$ cat config.mk
export PLATFORM = asap7
export DESIGN_NAME = iter_div
export DESIGN_NICKNAME = d
export VERILOG_FILES = /design/src/rtl/iter_div.sv
export SDC_FILE = /design/constraint.sdc
export NUM_CORES = 1
export LEC_CHECK = 0
export BUFFER_PORTS_ARGS = -buffer_cell BUFx2_ASAP7_75t_R
export CAP_MARGIN = 20
export CORE_ASPECT_RATIO = 1.25
export CORE_MARGIN = 1
export CORE_UTILIZATION = 49
export CORNER = BC
export CTS_BUF_LIST = BUFx4_ASAP7_75t_R BUFx8_ASAP7_75t_R BUFx16f_ASAP7_75t_R
export DETAILED_ROUTE_END_ITERATION = 8
export PLACE_DENSITY = 0.7
export SYNTH_ARGS = -nofsm -noshare
export SYNTH_HDL_FRONTEND = slang
export SYNTH_SLANG_ARGS = --single-unit
export TNS_END_PERCENT = 30
$ cat constraint.sdc
# times in ps, capacitances in fF
create_clock -name clk -period 760 [get_ports clk]
set_input_delay 152 -clock clk [delete_from_list [all_inputs] [get_ports clk]]
set_output_delay 152 -clock clk [all_outputs]
set_load 5 [all_outputs]
$ cat src/rtl/iter_div.sv
// Iterative 32-bit restoring divider, signed/unsigned, one quotient bit per cycle.
// Optional macro ITER_DIV_EARLY_OUT_EN: short path for zero divisor or |divisor| > |dividend|.
module iter_div (
  input  logic        clk,
  input  logic        reset,
  input  logic        start,
  input  logic [31:0] in1,
  input  logic [31:0] in2,
  input  logic        Sign,
  output logic [31:0] quotient,
  output logic [31:0] remainder,
  output logic        busy,
  output logic        done,
  output logic        div_zero
);

  localparam int unsigned W  = 32;
  localparam int unsigned CW = 5;
  localparam logic [CW-1:0] LAST_ITER = CW'(W - 1);

  typedef enum logic [1:0] {IDLE, CALC, FIX, DONE} state_t;

  state_t         state;
  state_t         state_nxt;
  logic [W-1:0]   dvd;
  logic [W-1:0]   dvs;
  logic [W-1:0]   rem;
  logic [CW-1:0]  count;
  logic           neg_q;
  logic           neg_r;
  logic           dz;

  logic           latch_c;
  logic           step_c;
  logic           finish_c;
  logic           go_idle_c;

  // Operand magnitudes; a zero divisor forces unsigned treatment of both operands.
  logic           sgn_eff_c;
  logic           a_neg_c;
  logic           b_neg_c;
  logic [W-1:0]   a_mag_c;
  logic [W-1:0]   b_mag_c;
  logic           skip_c;

  always_comb begin
    sgn_eff_c = Sign & (in2 != '0);
    a_neg_c   = sgn_eff_c & in1[W-1];
    b_neg_c   = sgn_eff_c & in2[W-1];
    a_mag_c   = a_neg_c ? (~in1 + W'(1)) : in1;
    b_mag_c   = b_neg_c ? (~in2 + W'(1)) : in2;
  end

`ifdef ITER_DIV_EARLY_OUT_EN
  logic early;
  logic early_finish_c;
  assign skip_c = (in2 == '0) | (b_mag_c > a_mag_c);
`else
  assign skip_c = 1'b0;
`endif

  // One restoring step: shift next dividend bit into the partial remainder.
  logic [W:0]     trial_c;
  logic           ge_c;
  logic [W-1:0]   rem_step_c;
  logic [W-1:0]   dvd_step_c;

  always_comb begin
    trial_c    = {rem, dvd[W-1]};
    ge_c       = trial_c >= {1'b0, dvs};
    rem_step_c = ge_c ? W'(trial_c - {1'b0, dvs}) : trial_c[W-1:0];
    dvd_step_c = {dvd[W-2:0], ge_c};
  end

  logic [W-1:0]   q_fix_c;
  logic [W-1:0]   r_fix_c;

  always_comb begin
    q_fix_c = neg_q ? (~dvd + W'(1)) : dvd;
    r_fix_c = neg_r ? (~rem + W'(1)) : rem;
  end

  always_ff @(posedge clk or posedge reset) begin
    if (reset) state <= IDLE;
    else       state <= state_nxt;
  end

  always_comb begin
    state_nxt = state;
    latch_c   = 1'b0;
    step_c    = 1'b0;
    finish_c  = 1'b0;
    go_idle_c = 1'b0;
`ifdef ITER_DIV_EARLY_OUT_EN
    early_finish_c = 1'b0;
`endif
    case (state)
      IDLE: begin
        if (start) begin
          latch_c   = 1'b1;
          state_nxt = skip_c ? DONE : CALC;
        end
      end
      CALC: begin
        step_c = 1'b1;
        if (count == LAST_ITER) state_nxt = FIX;
      end
      FIX: begin
        finish_c  = 1'b1;
        state_nxt = DONE;
      end
      DONE: begin
`ifdef ITER_DIV_EARLY_OUT_EN
        // Short path spends its first DONE cycle producing the result.
        if (early) begin
          early_finish_c = 1'b1;
        end else begin
          go_idle_c = 1'b1;
          state_nxt = IDLE;
        end
`else
        go_idle_c = 1'b1;
        state_nxt = IDLE;
`endif
      end
      default: state_nxt = IDLE;
    endcase
  end

  always_ff @(posedge clk or posedge reset) begin
    if (reset) begin
      dvd       <= '0;
      dvs       <= '0;
      rem       <= '0;
      count     <= '0;
      neg_q     <= 1'b0;
      neg_r     <= 1'b0;
      dz        <= 1'b0;
      quotient  <= '0;
      remainder <= '0;
      busy      <= 1'b0;
      done      <= 1'b0;
      div_zero  <= 1'b0;
`ifdef ITER_DIV_EARLY_OUT_EN
      early     <= 1'b0;
`endif
    end else begin
      if (latch_c) begin
        dvd      <= a_mag_c;
        dvs      <= b_mag_c;
        rem      <= '0;
        count    <= '0;
        neg_q    <= a_neg_c ^ b_neg_c;
        neg_r    <= a_neg_c;
        dz       <= (in2 == '0);
        div_zero <= 1'b0;
        busy     <= 1'b1;
`ifdef ITER_DIV_EARLY_OUT_EN
        early    <= skip_c;
`endif
      end
      if (step_c) begin
        rem   <= rem_step_c;
        dvd   <= dvd_step_c;
        count <= count + CW'(1);
      end
      if (finish_c) begin
        quotient  <= q_fix_c;
        remainder <= r_fix_c;
        div_zero  <= dz;
        done      <= 1'b1;
      end
`ifdef ITER_DIV_EARLY_OUT_EN
      // Quotient magnitude is all-ones (zero divisor) or zero; remainder is the dividend.
      if (early_finish_c) begin
        quotient  <= dz ? '1 : '0;
        remainder <= neg_r ? (~dvd + W'(1)) : dvd;
        div_zero  <= dz;
        done      <= 1'b1;
        early     <= 1'b0;
      end
`endif
      if (go_idle_c) begin
        done <= 1'b0;
        busy <= 1'b0;
      end
    end
  end

endmodule

==> key figures, run 1 <==
Run status
  • Status: finished clean

STA
  • Clock skew: 15.07 ps
  • Max_slew headroom: 27.33%
  • Slew Viols, Final: 0
  • Final Hold Viols: 0
  • RSZ-0062 raised after global routing: no
  • Final worst hold slack: roughly 45 ps
  • Tmin final: just under 500 ps
  • Worst Max-Slew Pin Slew: approximately 230 ps
  • Period utilisation layout: approximately 64%
  • Max Clock Freq: between 2000 and 2500 MHz
  • Setup TNS: 0 ps
  • Final Setup Violations: 0

Synth
  • Yosys reg bits: around 170
  • Synthesized area: approximately 190 µm²
  • Seq/Total Area, Yosys: between 30% and 40%
  • Post-synth ARST share: 100.0%
  • Warnings from Yosys: 1
  • Synth unique cells: 42
  • Main synth FF type: DFFASRHQNx1
  • Ranking of synthesized cells by area: DFFASRHQNx1 34%, XNOR2x2 10%, AO21x1 7.9%
  • Leading area contributor after synthesis: DFFASRHQNx1
  • Area share of the leading cell type in the synthesized netlist: about a third
  • Post-Syn Instances: roughly 1400
  • Syn avg cell area: between 0.1 and 0.15 µm²

Setup path
  • Worst Path Arrival: between 500 and 600 ps
  • R2R Setup Slk: 339 ps
  • Endpoint type of the worst setup path: flip-flop
  • R2R Path End: rem[9]
  • Worst Setup Start Kind: input pin
  • Kind of critical path: input pin to flip-flop
  • Critical path origin: in2[4]
  • Worst Path Required: between 800 and 900 ps
  • Crit-path max FO: 33
  • FF-to-FF path depth: 10
  • R2R Path Start: dvs[24]

Power
  • Int Pwr: approximately 1900 µW
  • P_leak: 0.1265 µW
  • Seq pwr share: 25.3%
  • Switching Fraction: 40.68%
  • Clock Power Share: between 10% and 20%
  • Comb pwr share: 62.7%
  • PD cells: 14430 mW/mm²
  • VDD IR max: roughly 4300 µV
  • NetSw: approximately 1300 µW

Global routing
  • Global-route wire length before repair: approximately 6600 µm
  • Gr ovfl total: 0
  • Largest net degree at the start of global routing: 129
  • Vias in the first global route: roughly 13000
  • GRT Overall Usage: 10.76%

Placement
  • Number of buffers added on ports: roughly 130
  • Dpl hpwl: roughly 3200 µm
  • Routability cong.: 0.5853

CTS
  • Clock latency on the worst-skew pair: slightly below 70 ps
  • CTS Buf Count: 17
  • Post-CTS setup buffers: 0
  • Hold_buf cts: 0
  • Clock sinks: between 150 and 200
  • CTS tree: done
  • Max Buffers Root-to-Sink: 2
  • Post-CTS Resized: 0
  • CTS root buf: BUFx8
  • Total number of H-tree levels: 4
  • CTS clk-pin slew, worst paths: 12 ps

Detailed routing
  • Final WL: between 4000 and 5000 µm
  • Routed WL per cell: 2.273 µm
  • Via count: 14080
  • DRC errors left: 0
  • Vias per cell: roughly 7.6
  • Drt initial violations: 402
  • Drt first pass iters: 4
  • Post-route antenna net violation count: 0

Floorplan
  • Die span in x: 19.78 µm
  • Core Box Area: 392.1 µm²
  • Initial core utilization: 49.38%
  • Full die area: 479.2 µm²
  • FP Rows: a little over 80
  • Die height: between 20 and 25 µm
  • I/O Pins: about 140

Min path
  • Hold Path Cell Cnt: 1
  • Origin of the worst min-delay path: count[4]
  • Hold Crit Class: flip-flop to flip-flop
  • Hold path endpoint: state[1]

Cells and area
  • Layout area overhead: 12.69%
  • # nets final: 1750
  • N_diodes: 0
  • Share of cells above drive strength 1: roughly 38%
  • Fill count: 2100

Flow run
  • Max_cap viols: 0
-- metal layers --
| metal | share of wire (%) | wire length, µm | vias to the layer above | track usage [%] |
|---|---|---|---|---|
| M5 | 1.9 | 81 | 0 | 2.205 |
| M1 | - | - | 5309 | - |
| M4 | 8.5 | 357 | 79 | 2.291 |
| M3 | 53 | 2258 | 731 | 23.75 |
| M6 | 0 | 0 | 0 | 0 |
| M7 | 0 | 0 | - | 0 |
| M2 | 36 | 1526 | 7961 | 23.90 |
-- power groups by stage --
stage | Clock [µW] | Sequential [µW] | Combinational, µW
2_1_floorplan | 0 | 700 | 1840
3_3_place_gp | 0 | 813 | 1930
3_5_place_dp | 0 | 808 | 1950
4_1_cts | 384 | 801 | 1960
5_1_grt | 394 | 810 | 2050
6_report | 379 | 796 | 1970
-- stage by stage --
stage | utilization, % | total power (µW) | area (µm²) | std cells | worst slack, ps
after floorplan | - | 2538 | 201.2 | 1604 | 282.3
after global placement | 53.48 | 2745 | 209.7 | 1820 | 225.9
after detailed placement | 53.67 | 2763 | 210.5 | 1824 | 224.3
after CTS | 55.50 | 3146 | 217.6 | 1856 | 283.4
after global routing | 55.64 | 3251 | 218.2 | 1858 | 267.3
final | 55.64 | 3148 | 218.2 | 1858 | 275.8
-- logic make-up after synthesis --
group	after synthesis	synth area share, %
DFF	173	33.87
other	1	0.02259
AOI/OAI and AO/OA	460	26.28
and+or+nand+nor	412	19.31
buffers and inverters	212	6.212
adders and majority gates	9	0.6475
xor gates and xnor gates	165	13.67
-- worst max path at each step --
stage,end,cells after the start
global placement,dvd[15],10
global route,dvd[15],10
CTS,dvd[15],10
floorplan,busy,1
finish,dvd[15],10
detailed placement,dvd[15],10
-- Yosys cell counts (all sizes together), types with 8 or more instances --
master and n:
OA211 23, OAI21 38, AND2 120, OA21 88, AO32 42, AO22 14
AO21 174, AND5 9, AOI211 8, OR4 10, OR3 66, OR5 8
OAI22 30, DFFASRHQN 173, AND4 11, XOR2 43, AOI21 17, OR2 39
NAND2 60, NOR2 23, INV 124, XNOR2 122, MAJ 8, AND3 59
BUF 88
-- layout by cell type (no fill, tap or decap), types with 6 or more instances in the layout --
cell type,n
AND5x1,9
AOI211x1,8
AO32x1,42
XNOR2x2,122
OR4x1,10
NAND2x1,60
OR5x1,8
AOI21x1,17
XOR2x2,43
AND3x1,58
INVx1,123
NOR2x1,23
MAJx2,8
BUFx16f,17
NAND3x1,6
OR2x2,39
TIEHIx1,173
AO21x1,174
AO31x2,7
OR3x1,65
OAI21x1,38
AND4x1,11
BUFx2,134
DFFASRHQNx1,173
OA21x2,88
AO22x1,14
AO221x1,7
OAI22x1,30
AND2x2,120
OA211x2,23
-- state kept, by name (all words and copies together), names as in the netlist --
signal and flops:
dvs 32, rem 32, div_zero 1, state 2, count 5, neg_q 1, done 1, remainder 32
dz 1, busy 1, dvd 32, neg_r 1, quotient 32
-- layout make-up --
| class | instances | area [µm²] | area share (%) |
|---|---|---|---|
| well taps | 164 | 4.782 | 2.192 |
| tie cells | 173 | 7.567 | 3.468 |
| repair buffers | 146 | 11.69 | 5.359 |
| clock inverters | 12 | 1.458 | 0.6682 |
| multi-input cells | 1046 | 116.0 | 53.15 |
| flip-flops and latches | 173 | 65.58 | 30.05 |
| clock buffers | 20 | 5.686 | 2.606 |
| inverters | 124 | 5.453 | 2.499 |
-- worst max-delay path, stage by stage --
cell and delay [ps]:
BUFx2 14, OR5x1 44, OR5x1 52, OR3x2 37, OR3x1 39, OR5x1 47
AND3x2 51, AND2x2 35, XOR2x2 24, AO21x1 13
(Power assumes the default switching activity.)
==> run 2, diff against run 1 <==
- ABC_AREA: unset -> 1
- PLACE_DENSITY: 0.7 -> 0.69
- clock period: 760 -> 500 ps (I/O delays scaled with it)
==> key figures, run 2 <==
Run status
  • Status: finished clean

Detailed routing
  • Top sig layer: M5
  • Routed wl M3: 2532 µm (+12%)
  • Via count: 14930 (+6.0%)
  • Wire length on M4: 314 µm (-12%)
  • Post-route antenna net violation count: 0 (unchanged)
  • Routed WL per cell: 2.106 µm (-7.4%)
  • Drt initial violations: 212 (-47%)
  • M2 Wirelength: 1658 µm (+8.7%)
  • DRC errors left: 0 (unchanged)
  • Final WL: 4588 µm (+8.6%)
  • Vias per cell: 6.851 (-9.6%)
  • Drt first pass iters: 4 (unchanged)

STA
  • Final worst hold slack: 39.65 ps (-5.511 ps)
  • Clock skew: 12.85 ps (-2.216 ps)
  • RSZ-0062 raised after global routing: no
  • Max Clock Freq: roughly 2800 MHz
  • Worst Max-Slew Pin Slew: 194.4 ps (-38.18 ps)
  • Period utilisation layout: a little under three quarters
  • Tmin final: about 360 ps
  • Final Hold Viols: 0 (unchanged)
  • Slew Viols, Final: 0 (unchanged)
  • Max_slew headroom: 39.26% (+12 points)
  • Final Setup Violations: 0 (unchanged)
  • Setup TNS: 0 ps (unchanged)

Power
  • PD cells: 24140 mW/mm² (+67%)
  • P_leak: 0.1286 µW (+1.6%)
  • VDD IR max: 6585 µV (+54%)
  • Total Power: 5794 µW (+84%)

Cells and area
  • Share of cells above drive strength 1: 25.81% (-12 points)
  • Most frequent cells in the layout: 261 x INVx1, 202 x NOR2x1, 173 x DFFASRHQNx1, 173 x TIEHIx1, 170 x OAI21x1
  • Most common cell after layout, fill and taps aside: INVx1
  • # nets final: 2064 (+18%)
  • Fin area: 240.0 µm² (+10%)
  • Layout area overhead: 11.85%
  • N_diodes: 0 (unchanged)

Synth
  • Post-synth top cells: 262 x INVx1, 205 x NOR2x1, 173 x DFFASRHQNx1
  • Most frequent cell after synthesis: INVx1
  • Area share of the leading cell type in the synthesized netlist: 30.57% (-3.3 points)
  • Ranking of synthesized cells by area: DFFASRHQNx1 31%, OAI21x1 9.2%, NOR2x1 8.4%
  • Synthesized area: 214.6 µm² (+11%)
  • Main synth FF type: DFFASRHQNx1
  • Yosys reg bits: 173 (unchanged)
  • Seq/Total Area, Yosys: 30.57% (-3.3 points)
  • Post-synth ARST share: 100.0% (unchanged)
  • Leading area contributor after synthesis: DFFASRHQNx1
  • Syn avg cell area: 0.1253 µm² (-7.4%)
  • Warnings from Yosys: 1 (unchanged)
  • Synth unique cells: 40 (-4.8%)
  • Post-Syn Instances: 1713 (+20%)

Setup path
  • FF-to-FF path depth: 11 (+1)
  • R2R Path Start: rem[0]
  • R2R Setup Slk: 143 ps (-196 ps)
  • Crit-path max FO: 33 (unchanged)
  • R2R Path End: rem[7]
  • Worst Path Arrival: 399 ps (-126 ps)
  • Worst Setup Start Kind: flip-flop
  • Kind of critical path: flip-flop to flip-flop
  • Endpoint type of the worst setup path: flip-flop
  • Worst Path Required: 541 ps (-259 ps)

Floorplan
  • Die height: 25.40 µm (+4.8%)
  • I/O Pins: 135 (unchanged)
  • Die span in x: 20.72 µm (+4.7%)
  • Core Box Area: 433.8 µm² (+11%)
  • Initial core utilization: 49.46% (+0.077 points)
  • FP Rows: 86 (+4.9%)
  • Full die area: 526.1 µm² (+9.8%)

Global routing
  • Largest net degree at the start of global routing: 75 (-42%)
  • GRT Overall Usage: 10.74% (-0.018 points)
  • Gr ovfl total: 0 (unchanged)
  • Vias in the first global route: 14090 (+11%)
  • Global-route wire length before repair: 7227 µm (+9.4%)

Min path
  • Hold Path Cell Cnt: 1 (unchanged)
  • Hold path endpoint: busy
  • Origin of the worst min-delay path: busy
  • Hold Crit Class: flip-flop to flip-flop

CTS
  • CTS clk-pin slew, worst paths: 11 ps (about the same)
  • Hold_buf cts: 0 (unchanged)
  • Clock latency on the worst-skew pair: 67 ps (about the same)
  • CTS Buf Count: 17 (unchanged)
  • CTS tree: done
  • Clock sinks: 173 (unchanged)
  • CTS root buf: BUFx8
  • Max Buffers Root-to-Sink: 2 (unchanged)
  • Post-CTS setup buffers: 0 (unchanged)
  • Post-CTS Resized: 0 (unchanged)
  • Total number of H-tree levels: 4 (unchanged)

Flow run
  • Max_cap viols: 0 (unchanged)

Placement
  • Routability cong.: 0.6047 (+3.3%)
  • Dpl hpwl: 3672 µm (+16%)
  • Placed Instance Area: 233.5 µm² (+11%)
  • Number of buffers added on ports: 134 (unchanged)
run 2: layout make-up:
cell class,instances,area [µm²]
tie cells,173,7.567
repair buffers,154,11.87
multi-input cells,1206,131.5
flip-flops and latches,173,65.58
clock inverters,11,0.8456
fillers,2418,193.9
inverters,270,11.97
clock buffers,20,5.613
well taps,172,5.016
run 2: worst max-delay path: stages, from the launching register on:
cell and delay (ps):
DFFASRHQNx1 66, INVx1 37, OA21x2 25, AOI21x1 11, OAI21x1 20, AOI21x1 20
NOR2x2 13, OAI21x1 11, NAND2x2 56, BUFx3 43, OAI21x1 12, OAI21x1 11
run 2: cell families (layout without fill, tap and decap cells):
group                      Yosys count  after routing  synth area share (%)
adders and majority gates            7              7                0.4621
AOI/OAI and AO/OA                  454            454                 22.93
DFF                                173            173                 30.57
other                                1            173               0.02039
xor gates and xnor gates           150            150                 11.24
and+or+nand+nor                    595            595                 26.58
buffers and inverters              333            455                 8.202
run 2: stage by stage:
| stage | setup WS, ps | std cells | util (%) |
|---|---|---|---|
| 2_1_floorplan | 74.31 | 1885 | - |
| 5_1_grt | 132.8 | 2179 | 55.32 |
| 4_1_cts | 146.3 | 2179 | 55.32 |
| 3_5_place_dp | 124.5 | 2148 | 53.83 |
| 6_report | 142.7 | 2179 | 55.32 |
| 3_3_place_gp | 130.3 | 2148 | 53.83 |
run 2: worst max path at each step:
stage | startpoint | to | slack (ps) | depth (start not counted)
detailed placement | in2[0] | dvd[8] | 125 | 14
global placement | in2[0] | dvd[16] | 130 | 14
CTS | rem[0] | rem[7] | 146 | 11
global route | rem[0] | rem[6] | 133 | 11
finish | rem[0] | rem[7] | 143 | 11
floorplan | reset | busy | 74 | 1
run 2: layer usage:
metal | track usage, % | vias up
M2 | 22.76 | 8412
M3 | 24.63 | 610
M7 | 0 | -
M6 | 0 | 0
M5 | 2.037 | 0
M1 | - | 5833
M4 | 2.317 | 74
run 2: power breakdown:
group / internal (µW) / switching [µW] / leakage, µW
Clock: 331 / 226 / 0.00619
Combinational: 1780 / 2290 / 0.103
Sequential: 879 / 289 / 0.0196
Total: 2990 / 2800 / 0.129
